[config.mk]
export PLATFORM = asap7
export DESIGN_NAME = x_ramd16_fifo
export DESIGN_NICKNAME = d
export VERILOG_FILES = /design/src/rtl/x_ramd16_fifo.sv
export SDC_FILE = /design/constraint.sdc
export NUM_CORES = 1
export LEC_CHECK = 0
export BUFFER_PORTS_ARGS = -buffer_cell BUFx3_ASAP7_75t_R
export CAP_MARGIN = 10
export CORE_MARGIN = 1
export CORE_UTILIZATION = 50
export CORNER = TC
export DETAILED_ROUTE_END_ITERATION = 10
export HOLD_SLACK_MARGIN = 3.0
export PLACE_DENSITY = 0.77
export SLEW_MARGIN = 10
export SYNTH_ARGS = -nofsm -noshare
export SYNTH_HDL_FRONTEND = slang
export SYNTH_SLANG_ARGS = --single-unit
[constraint.sdc]
# times in ps, capacitances in fF
create_clock -name clk -period 794 [get_ports clk]
set_input_delay 119.1 -clock clk [delete_from_list [all_inputs] [get_ports clk]]
set_output_delay 119.1 -clock clk [all_outputs]
set_load 5 [all_outputs]
[src/rtl/x_ramd16_fifo.sv]
// x_ramd16_fifo: 16-entry FIFO built on a dual-port RAM (synchronous write,
// asynchronous read) with a registered output stage in front of the consumer.
//
// Ports:
//   clk       rising-edge clock
//   rstn      synchronous active-low reset
//   wr_en     write request; accepted when full is low
//   wr_data   write data, sampled with wr_en
//   full      RAM holds 16 entries (registered)
//   rd_data   head-of-queue data from the output register
//   rd_valid  rd_data holds a valid entry
//   rd_ready  consumer accepts rd_data when rd_valid is high
//   empty     RAM holds no entries and rd_valid is low (registered)
//   count     total entries held, RAM plus output register (0..17)
//   overflow  sticky: a write was attempted while full
//
// Total capacity is 17: 16 in the RAM plus one in the output register.
module x_ramd16_fifo #(
    parameter int unsigned      WIDTH = 8,
    parameter logic [WIDTH-1:0] INIT  = '0
) (
    input  logic             clk,
    input  logic             rstn,
    input  logic             wr_en,
    input  logic [WIDTH-1:0] wr_data,
    output logic             full,
    output logic [WIDTH-1:0] rd_data,
    output logic             rd_valid,
    input  logic             rd_ready,
    output logic             empty,
    output logic [4:0]       count,
    output logic             overflow
);

    logic [WIDTH-1:0] mem [16];

    logic [3:0]       wptr_q, rptr_q;
    logic [4:0]       ram_cnt_q, ram_cnt_d;
    logic             rd_valid_q, rd_valid_d;
    logic [WIDTH-1:0] rd_data_q;
    logic             full_q, full_d;
    logic             empty_q, empty_d;
    logic             overflow_q, overflow_d;

    logic accept;
    logic load;
    logic pop;

    assign accept = wr_en & ~full_q;
    // Load uses the RAM count before this edge's write, so a write never
    // bypasses straight into the output register.
    assign load   = (~rd_valid_q | rd_ready) & (ram_cnt_q != 5'd0);
    assign pop    = rd_valid_q & rd_ready;

    always_comb begin
        ram_cnt_d = ram_cnt_q;
        if (accept && !load) begin
            ram_cnt_d = ram_cnt_q + 5'd1;
        end else if (load && !accept) begin
            ram_cnt_d = ram_cnt_q - 5'd1;
        end

        rd_valid_d = rd_valid_q;
        if (load) begin
            rd_valid_d = 1'b1;
        end else if (pop) begin
            rd_valid_d = 1'b0;
        end

        full_d     = (ram_cnt_d == 5'd16);
        empty_d    = (ram_cnt_d == 5'd0) && !rd_valid_d;
        overflow_d = overflow_q | (wr_en & full_q);
    end

    // RAM contents are deliberately not reset; stale entries are unreachable
    // because the pointers restart at zero.
    always_ff @(posedge clk) begin
        if (rstn && accept) begin
            mem[wptr_q] <= wr_data;
        end
    end

    always_ff @(posedge clk) begin
        if (!rstn) begin
            wptr_q     <= 4'd0;
            rptr_q     <= 4'd0;
            ram_cnt_q  <= 5'd0;
            rd_valid_q <= 1'b0;
            rd_data_q  <= INIT;
            full_q     <= 1'b0;
            empty_q    <= 1'b1;
            overflow_q <= 1'b0;
        end else begin
            if (accept) begin
                wptr_q <= wptr_q + 4'd1;
            end
            if (load) begin
                rptr_q    <= rptr_q + 4'd1;
                rd_data_q <= mem[rptr_q];
            end
            ram_cnt_q  <= ram_cnt_d;
            rd_valid_q <= rd_valid_d;
            full_q     <= full_d;
            empty_q    <= empty_d;
            overflow_q <= overflow_d;
        end
    end

    assign full     = full_q;
    assign empty    = empty_q;
    assign rd_valid = rd_valid_q;
    assign rd_data  = rd_data_q;
    assign overflow = overflow_q;
    assign count    = ram_cnt_q + {4'd0, rd_valid_q};

endmodule

==> metrics, run 1 <==
row cnt=between 50 and 60; Distinct cells, synth=33; Pins Over Slew Limit=0; setup slack, reg-to-reg=312 ps; number of post-CTS setup repair buffers=0; WP data required=874 ps; H-tree levels=4; Hold Startpoint=mem[10][1]$_DFFE_PP_; Relative slew margins=0.218; Pwr Density=between 6000 and 7000 nW/um^2; setup total negative slack=0 ps; Internal Power=just over 0.0005 W; hold buffers post-CTS=0; post-synthesis sequential area ratio=0.425; CTS Root Cell=BUFx4; first-pass GRT wire length=2890 microns; Tightest Hold Check Type=flop to flop; final cell count without fillers=roughly 900; CP max stage cell=DFFHQNx2; Syn Inst Count=about 800; post-placement cell count=872; Worst-path clk slew=between 15 and 20 ps; final setup fails=0; worst reg-to-reg path cell count=5; Hold Crit Depth=2; global placer's final weighted congestion=0.552; post-layout util=0.539; Mapped Area=~110 sq um; commonest non-fill, non-tap cell in the layout=DFFHQNx1; synthesized flop and latch total=between 150 and 200; VDD IR max=2.44 mV; via total after detailed routing=about 6600; drt wl/cell=roughly 2.0 microns; final hold violations=0; worst-path fanout max=60; Setup crit start=rptr_q[0]$_SDFFE_PN0P_; status=finished clean; Top Ports=29; Fmax=approximately 2100 MHz; predominant post-synthesis flop cell=DFFHQNx1; Core Region=roughly 210 sq um; die width=roughly 16 microns; Initial Utilization=0.509; switching share of power=0.315; DR DRC count=0; clock buffer depth=2; pin count of the biggest net entering global routing=61; IO buf count=28; RSZ-0062 raised after global routing=no; TritonRoute pass-1 iters=4; Crit Reg-Reg Endpoint=rd_data[4]$_SDFFE_PN0P_; Syn Area/Cell=~0.13 sq um; ANT cells=0; measured slew at the worst slew-check pin=250 ps; CTS Buf Count=17; Period minus WS final=between 400 and 500 ps; Resize count post-CTS=0; Hold WS=64.9 ps; Clock power frac=0.300; total gr overflow=0; CP peak stage delay=approximately 140 ps; fin crit share=0.608; area of the die=272 sq um; CTS tree=built; FF-to-FF Start=rptr_q[0]$_SDFFE_PN0P_; nets@finish=about 800; fraction of layout cells with a size suffix above 1=0.316; Data arrival, critical path=562 ps; Max Cap Violations=0; endpoint type of the worst setup path=flop; final wirelength=around 1800 microns; WHS Endpoint=mem[10][1]$_DFFE_PP_; vias per cell=just over 7; DRT antenna net count=0; dpl hpwl=approximately 1200 microns; clock latency on the worst-skew pair=just under 90 ps; Die Y=~16 microns; Iter 0 DRT Violations=~130; crit start category=flop; clock skew=about 6.1 ps; CTS sink count=between 150 and 200; synthesized net count=just over 800; fraction of registers with async set/reset=0; sequential power share=0.418; critical-path cell list=INVx2 -> OA211x2 -> OA33x2 -> AO21x1 -> AND3x1; Sw Pwr=roughly 0.00024 W; Static Leak=~110 nW; CP Class=flop to flop; overall global routing resource usage=0.0843; number of global-route vias before repair=5888; Layout area overhead=5.85%; Comb power frac=0.282; Synth Warn #=1; commonest cells after routing, fill and taps aside=152 x DFFHQNx1, 124 x AO21x1, 95 x NAND2x1; Final Power=between 0.0007 and 0.0008 W
==> worst max-delay path: cells and delay by family, from the launching register on <==
family                 cells  cell delay [ps]
AO/OA/AOI/OAI              3              163
AND/OR/NAND/NOR            1               16
buffers and inverters      1              117
flip-flops                 1              142
==> logic make-up after synthesis <==
logic type	synth area share
compound gates	0.251
xor+xnor	0.0198
buf+inv	0.0712
flops	0.425
simple gates	0.233
==> state kept, by name, summed over array words and instances, names as in the netlist <==
name / count
ram_cnt_q: 5
mem: 128
empty: 1
rd_data: 8
wptr_q: 4
rd_valid: 1
overflow: 1
rptr_q: 4
full: 1
==> cell usage after synthesis, types with 2 or more instances <==
cell type	count	share of area
DFFHQNx1	153	0.42
AO21x1	124	0.10
NAND2x1	95	0.079
NOR2x1	76	0.063
OA21x2	67	0.065
AND2x2	62	0.052
BUFx2	40	0.028
INVx1	39	0.016
OA211x2	23	0.026
BUFx3	20	0.017
AO22x1	13	0.016
AND3x1	12	0.010
AO221x1	12	0.017
XNOR2x2	12	0.018
OR3x1	7	0.0058
OAI21x1	6	0.0067
OAI22x1	6	0.0083
AND4x2	5	0.0055
OR2x2	5	0.0042
AND2x4	4	0.0055
OA33x2	4	0.0055
OR4x1	3	0.0029
AO21x2	2	0.0019
BUFx12f	2	0.0050
BUFx4f	2	0.0022
BUFx6f	2	0.0028
==> power groups by stage <==
stage | registers (W) | clock network, W | logic, W
finish | 0.000313 | 0.000225 | 0.000212
global route | 0.000315 | 0.000233 | 0.000221
CTS | 0.000314 | 0.000226 | 0.000212
detailed placement | 0.000321 | 0 | 0.000211
global placement | 0.000321 | 0 | 0.000210
floorplan | 0.000303 | 0 | 0.000209
==> final cells by class <==
cell class	instances	area, sq um
clock buffer	21	4.39
timing repair buffer	29	2.54
fill	1042	95.1
sequential	153	44.6
multi-input combinational	544	53.0
tap	106	3.09
inverter	40	1.78
clock inverter	11	1.82
==> through the flow <==
step                instance area [sq um]  setup slack, ps
global route                          111              313
CTS                                   111              339
detailed placement                    105              346
finish                                111              312
floorplan                             105              474
global placement                      105              351
==> layer usage <==
| layer | routed length (microns) | GRT usage |
|---|---|---|
| M4 | 141 | 0.0223 |
| M5 | 29 | 0.0196 |
| M6 | 0 | 0 |
| M2 | 769 | 0.202 |
| M3 | 898 | 0.167 |
| M7 | 0 | 0 |
==> worst max path at each step <==
stage | endpoint | cells past startpoint
after floorplan | count[4] | 5
after global placement | rd_data[4]$_SDFFE_PN0P_ | 5
after detailed placement | rd_data[4]$_SDFFE_PN0P_ | 5
after CTS | count[4] | 5
after global routing | rd_data[4]$_SDFFE_PN0P_ | 5
final | rd_data[4]$_SDFFE_PN0P_ | 5
(Power assumes the default switching activity.)
==> inputs of run 2 (changes only) <==
- clock period: 794 -> 491 ps (I/O delays scaled with it)
==> metrics, run 2 (synthesized netlist as in run 1, its figures left out) <==
status=finished clean; fraction of layout cells with a size suffix above 1=0.318 (+0.00256); hold buffers post-CTS=0 (unchanged); clock buffer depth=2 (unchanged); post-placement cell count=876 (+0.46%); IO buf count=28 (unchanged); WP data required=417 ps (-456 ps); Post-Place Cell Area=105 sq um (+0.33%); critical-path cell list=OR3x1 -> OR2x2 -> NOR2x1 -> XNOR2x2 -> BUFx3; final wirelength=1870 microns (+1.9%); Final Power=0.00122 W (+63%); Data arrival, critical path=332 ps (-230 ps); Fmax=about 2500 MHz; Resize count post-CTS=0 (unchanged); RSZ-0062 raised after global routing=no; CTS Root Cell=BUFx4; number of global-route vias before repair=5991 (+1.7%); overall global routing resource usage=0.0853 (+0.000988); area of the die=272 sq um (unchanged); Top reg by flops=mem; crit start category=flop; drt wl/cell=2.07 microns (+1.6%); Tightest Hold Check Type=input pin to flop; die width=16.5 microns (unchanged); final hold violations=0 (unchanged); clock latency on the worst-skew pair=85 ps (about the same); vias per cell=7.26 (-0.10%); Static Leak=107 nW (+0.67%); endpoint type of the worst setup path=output pin; CP peak stage delay=87 ps (-55 ps); worst-path fanout max=11 (-82%); via total after detailed routing=6585 (+0.23%); Initial Utilization=0.509 (unchanged); Period minus WS final=406 ps; final setup fails=0 (unchanged); DRT antenna net count=0 (unchanged); VDD IR max=3.39 mV (+39%); Worst-path clk slew=19 ps (+2 ps); Pins Over Slew Limit=0 (unchanged); fillers=1042 (unchanged); Relative slew margins=0.485 (+0.268); commonest cells after routing, fill and taps aside=152 x DFFHQNx1, 124 x AO21x1, 95 x NAND2x1; total gr overflow=0 (unchanged); TritonRoute pass-1 iters=4 (unchanged); number of post-CTS setup repair buffers=0 (unchanged); CP Class=flop to output pin; CTS Buf Count=17 (unchanged); first-pass GRT wire length=2920 microns (+0.97%); nets@finish=801 (+0.50%); CP max stage cell=DFFHQNx1; Max Cap Violations=0 (unchanged); DR DRC count=0 (unchanged); final cell count without fillers=907 (+0.33%); cell area after layout=112 sq um (+0.54%); dpl hpwl=1240 microns (+1.7%); CP Buf/Inv Count=1 (unchanged); H-tree levels=4 (unchanged); Pwr Density=10900 nW/um^2 (+62%); Core Region=206 sq um (unchanged); row cnt=53 (unchanged); ANT cells=0 (unchanged); Layout area overhead=6.42%; Iter 0 DRT Violations=180 (+42%); Die Y=16.5 microns (unchanged); pin count of the biggest net entering global routing=60 (-1.6%); CTS tree=built; setup total negative slack=0 ps (unchanged); commonest non-fill, non-tap cell in the layout=DFFHQNx1; max FFs per register=128 (unchanged); cell family with the largest share of critical-path delay=simple AND/OR/NAND/NOR gates; clock skew=5.63 ps (-0.428 ps); Top Ports=29 (unchanged); fin crit share=0.826; global placer's final weighted congestion=0.595 (+7.6%); CTS sink count=153 (unchanged); measured slew at the worst slew-check pin=165 ps (-85.6 ps)
## run 2: cell count changes in the layout (fill, tap and decap cells not counted), sizes merged
| cell | delta |
|---|---|
| INV | -1 |
| CKINVDC | +1 |
| BUF | +3 |
## run 2: area by class of cell
class	instances	area, sq um	area share
flip-flops and latches	153	44.6	0.399
clock buffers	20	4.45	0.0398
well taps	106	3.09	0.0276
multi-input cells	544	53.0	0.474
repair buffers	33	2.89	0.0258
clock inverters	11	2.01	0.0180
inverters	40	1.78	0.0159
## run 2: routing by layer
layer  vias to the layer above  wire length, microns  GRT usage
M1                        2663                     -          -
M2                        3578                   720      0.196
M3                         317                   952      0.179
M4                          27                   171     0.0199
M5                           0                    29     0.0193
M6                           0                     0          0
M7                           -                     0          0
## run 2: per-stage QoR
stage	util	worst slack [ps]	hold slack, ps
after floorplan	-	216	63.0
after global placement	0.511	151	64.0
after detailed placement	0.511	148	64.2
after CTS	0.542	83.6	24.0
after global routing	0.542	74.2	23.9
final	0.542	85.3	25.6
## run 2: final timing paths
| check | slack, ps | cells after the start | endpoint | startpoint |
|---|---|---|---|---|
| max | 85 | 5 | count[4] | ram_cnt_q[0]$_SDFF_PN0_ |
| min | 26 | 2 | mem[2][1]$_DFFE_PP_ | wr_data[1] |
| max reg2reg | 173 | 5 | rptr_q[3]$_SDFFE_PN0P_ | ram_cnt_q[0]$_SDFF_PN0_ |
| min reg2reg | 65 | 2 | mem[14][3]$_DFFE_PP_ | mem[14][3]$_DFFE_PP_ |
## run 2: power by group
part	switching, W	leakage, nW	internal (W)
clock network	0.000160	8.24	0.000206
registers	0.0000420	33.4	0.000451
logic	0.000181	65.7	0.000181
total	0.000382	107	0.000837
==> inputs of run 3 (changes only) <==
- ABC_AREA: default -> 1
- PLACE_DENSITY: 0.77 -> 0.79
- clock period: 491 -> 350 ps (I/O delays scaled with it)
==> metrics, run 3 <==
Period minus WS final=332 ps; clock skew=5.06 ps (-0.578 ps); IO buf count=28 (unchanged); Synth top cells by count=195 x AO21x1, 158 x NOR2x1, 153 x DFFHQNx1, 50 x AOI21x1, 37 x BUFx2; FF-to-FF Start=ram_cnt_q[0]$_SDFF_PN0_; vias per cell=7.27 (+0.18%); Pwr Density=18000 nW/um^2 (+65%); fillers=999 (-4.1%); Setup crit start=ram_cnt_q[0]$_SDFF_PN0_; measured slew at the worst slew-check pin=113 ps (-52.1 ps); synthesized flop and latch total=153 (unchanged); commonest non-fill, non-tap cell in the layout=AO21x1; nets@finish=830 (+3.6%); Data arrival, critical path=279 ps (-53 ps); setup total negative slack=0 ps (unchanged); Syn Inst Count=803 (unchanged); Pins Over Slew Limit=0 (unchanged); M3 routed WL=947 microns (-0.53%); final hold violations=0 (unchanged); post-synth top area cell=DFFHQNx1; fraction of layout cells with a size suffix above 1=0.193 (-0.126); cell family with the largest share of critical-path delay=simple AND/OR/NAND/NOR gates; status=finished clean; Tightest Hold Check Type=input pin to flop; most common cell in the netlist=AO21x1; critical-path cell list=NOR2x2 -> NAND2x1 -> NOR2x1 -> NAND2x1 -> XOR2x2 -> BUFx3; Top Ports=29 (unchanged); Initial Utilization=0.505 (-0.00440); ANT cells=0 (unchanged); area of the die=269 sq um (-1.1%); total gr overflow=0 (unchanged); clock buffer depth=2 (unchanged); Die Y=16.4 microns (-0.55%); dpl hpwl=1270 microns (+2.0%); Top reg by flops=mem; via total after detailed routing=6815 (+3.5%); clock latency on the worst-skew pair=84 ps (about the same); top cell type's share of synthesized area=0.430 (+0.00531); CTS tree=built; final setup fails=0 (unchanged); CTS Root Cell=BUFx4; Fmax=between 3000 and 4000 MHz; row cnt=53 (unchanged); worst-path fanout max=4 (-7); Distinct cells, synth=22 (-33%); CP Class=flop to output pin; endpoint type of the worst setup path=output pin; pin count of the biggest net entering global routing=36 (-40%); VDD IR max=5.58 mV (+64%); Synth area leaders=DFFHQNx1 43%, AO21x1 16%, NOR2x1 13%; drt wl/cell=2.08 microns (+0.88%); H-tree levels=4 (unchanged); Core Region=206 sq um (-0.37%); CTS sink count=153 (unchanged); cell area after layout=114 sq um (+1.7%); M4 Wirelength=185 microns (+8.2%); Syn Area/Cell=0.129 sq um (-1.2%); Hold Startpoint=wr_data[4]; number of global-route vias before repair=6067 (+1.3%); WP data required=298 ps (-120 ps); CP peak stage delay=64 ps (-23 ps); synthesized net count=815 (unchanged); CTS Buf Count=17 (unchanged); Mapped Area=104 sq um (-1.2%); Post-Place Cell Area=107 sq um (+1.1%); first-pass GRT wire length=3090 microns (+5.8%); Max Cap Violations=0 (unchanged); die width=16.4 microns (-0.55%); WL M2=792 microns (+10%); commonest cells after routing, fill and taps aside=195 x AO21x1, 157 x NOR2x1, 151 x DFFHQNx1; fin crit share=0.948; overall global routing resource usage=0.0915 (+0.00621); fraction of registers with async set/reset=0 (unchanged); predominant post-synthesis flop cell=DFFHQNx1; TritonRoute pass-1 iters=3 (-1); Static Leak=105 nW (-2.3%); CP Buf/Inv Count=1 (unchanged); RSZ-0062 raised after global routing=no; Synth Warn #=1 (unchanged); max FFs per register=128 (unchanged); global placer's final weighted congestion=0.550 (-7.6%); Worst-path clk slew=16 ps (-3 ps); Relative slew margins=0.648 (+0.163); final wirelength=1950 microns (+4.2%); DR DRC count=0 (unchanged); crit start category=flop; Layout area overhead=9.58%; Crit path top cell by count=NAND2x1; Highest Signal Layer=M5; post-synthesis sequential area ratio=0.430 (+0.00531); CP max stage cell=DFFHQNx2; Iter 0 DRT Violations=156 (-13%); DRT antenna net count=0 (unchanged)
[run 3: changes by cell type in the layout (fill, tap and decap cells not counted), moves of 22 or more]
cell     delta
AND2x2     -49
OA211x2    -22
AOI21x1    +50
OA21x2     -31
NOR2x1     +81
AO21x1     +71
NAND2x1    -78
[run 3: worst reg2reg max path: stages (launching register included)]
cell and delay, ps:
DFFHQNx2 67, BUFx3 30, NAND2x2 19, NOR2x1 22, AOI21x1 49, NOR2x2 35, NAND2x1 21, NAND2x1 15
NOR2x1 14, NAND2x1 14, AOI21x1 14
[run 3: area by class of cell]
type,instances,area [sq um],share of cell area
clock buffers,28,6.20,0.0545
clock inverters,4,0.321,0.00282
inverters,29,1.30,0.0114
multi-input cells,557,52.8,0.464
flip-flops and latches,153,44.6,0.393
well taps,106,3.09,0.0272
repair buffers,60,5.37,0.0472
[run 3: cell families after synthesis]
family	Yosys count	share of synthesized area
compound gates	312	0.292
xor+xnor	9	0.0139
buf+inv	93	0.0618
flops	153	0.430
simple gates	236	0.203
[run 3: path summary, 6_finish.rpt]
path / endpoint / slack, ps / cells past startpoint
max reg2reg: empty$_SDFF_PN1_ / 35 / 10
max: count[4] / 18 / 6
min: mem[4][4]$_DFFE_PP_ / 8 / 2
min reg2reg: rd_data[1]$_SDFFE_PN0P_ / 68 / 2
[run 3: routing by layer]
| layer | up-vias | track usage |
|---|---|---|
| M4 | 32 | 0.0236 |
| M6 | 0 | 0 |
| M5 | 0 | 0.0207 |
| M1 | 2718 | - |
| M7 | - | 0 |
| M2 | 3712 | 0.224 |
| M3 | 353 | 0.178 |
[run 3: timing repair]
item                                   CTS  global route
cloned                                   0             0
hold buffers                             1             3
gates resized for setup                  3             0
setup buffers                            2             1
endpoints found under the hold margin    9             3
setup endpoints to repair                2             2
[run 3: metrics by stage]
| step | utilization | instances | total power, W | hold slack (ps) | worst slack [ps] |
|---|---|---|---|---|---|
| floorplan | - | 803 | 0.00137 | 57.4 | 67.9 |
| global placement | 0.519 | 898 | 0.00147 | 66.4 | 49.8 |
| detailed placement | 0.519 | 898 | 0.00147 | 67.3 | 43.6 |
| CTS | 0.552 | 933 | 0.00205 | 3.43 | 1.91 |
| global route | 0.553 | 937 | 0.00210 | 3.34 | 7.06 |
| finish | 0.553 | 937 | 0.00205 | 7.75 | 18.2 |
[run 3: power breakdown]
part           total [W]  switching, W  internal, W
clock network   0.000580      0.000205     0.000375
registers       0.000703     0.0000566     0.000647
logic           0.000766      0.000420     0.000346
total            0.00205      0.000682      0.00137
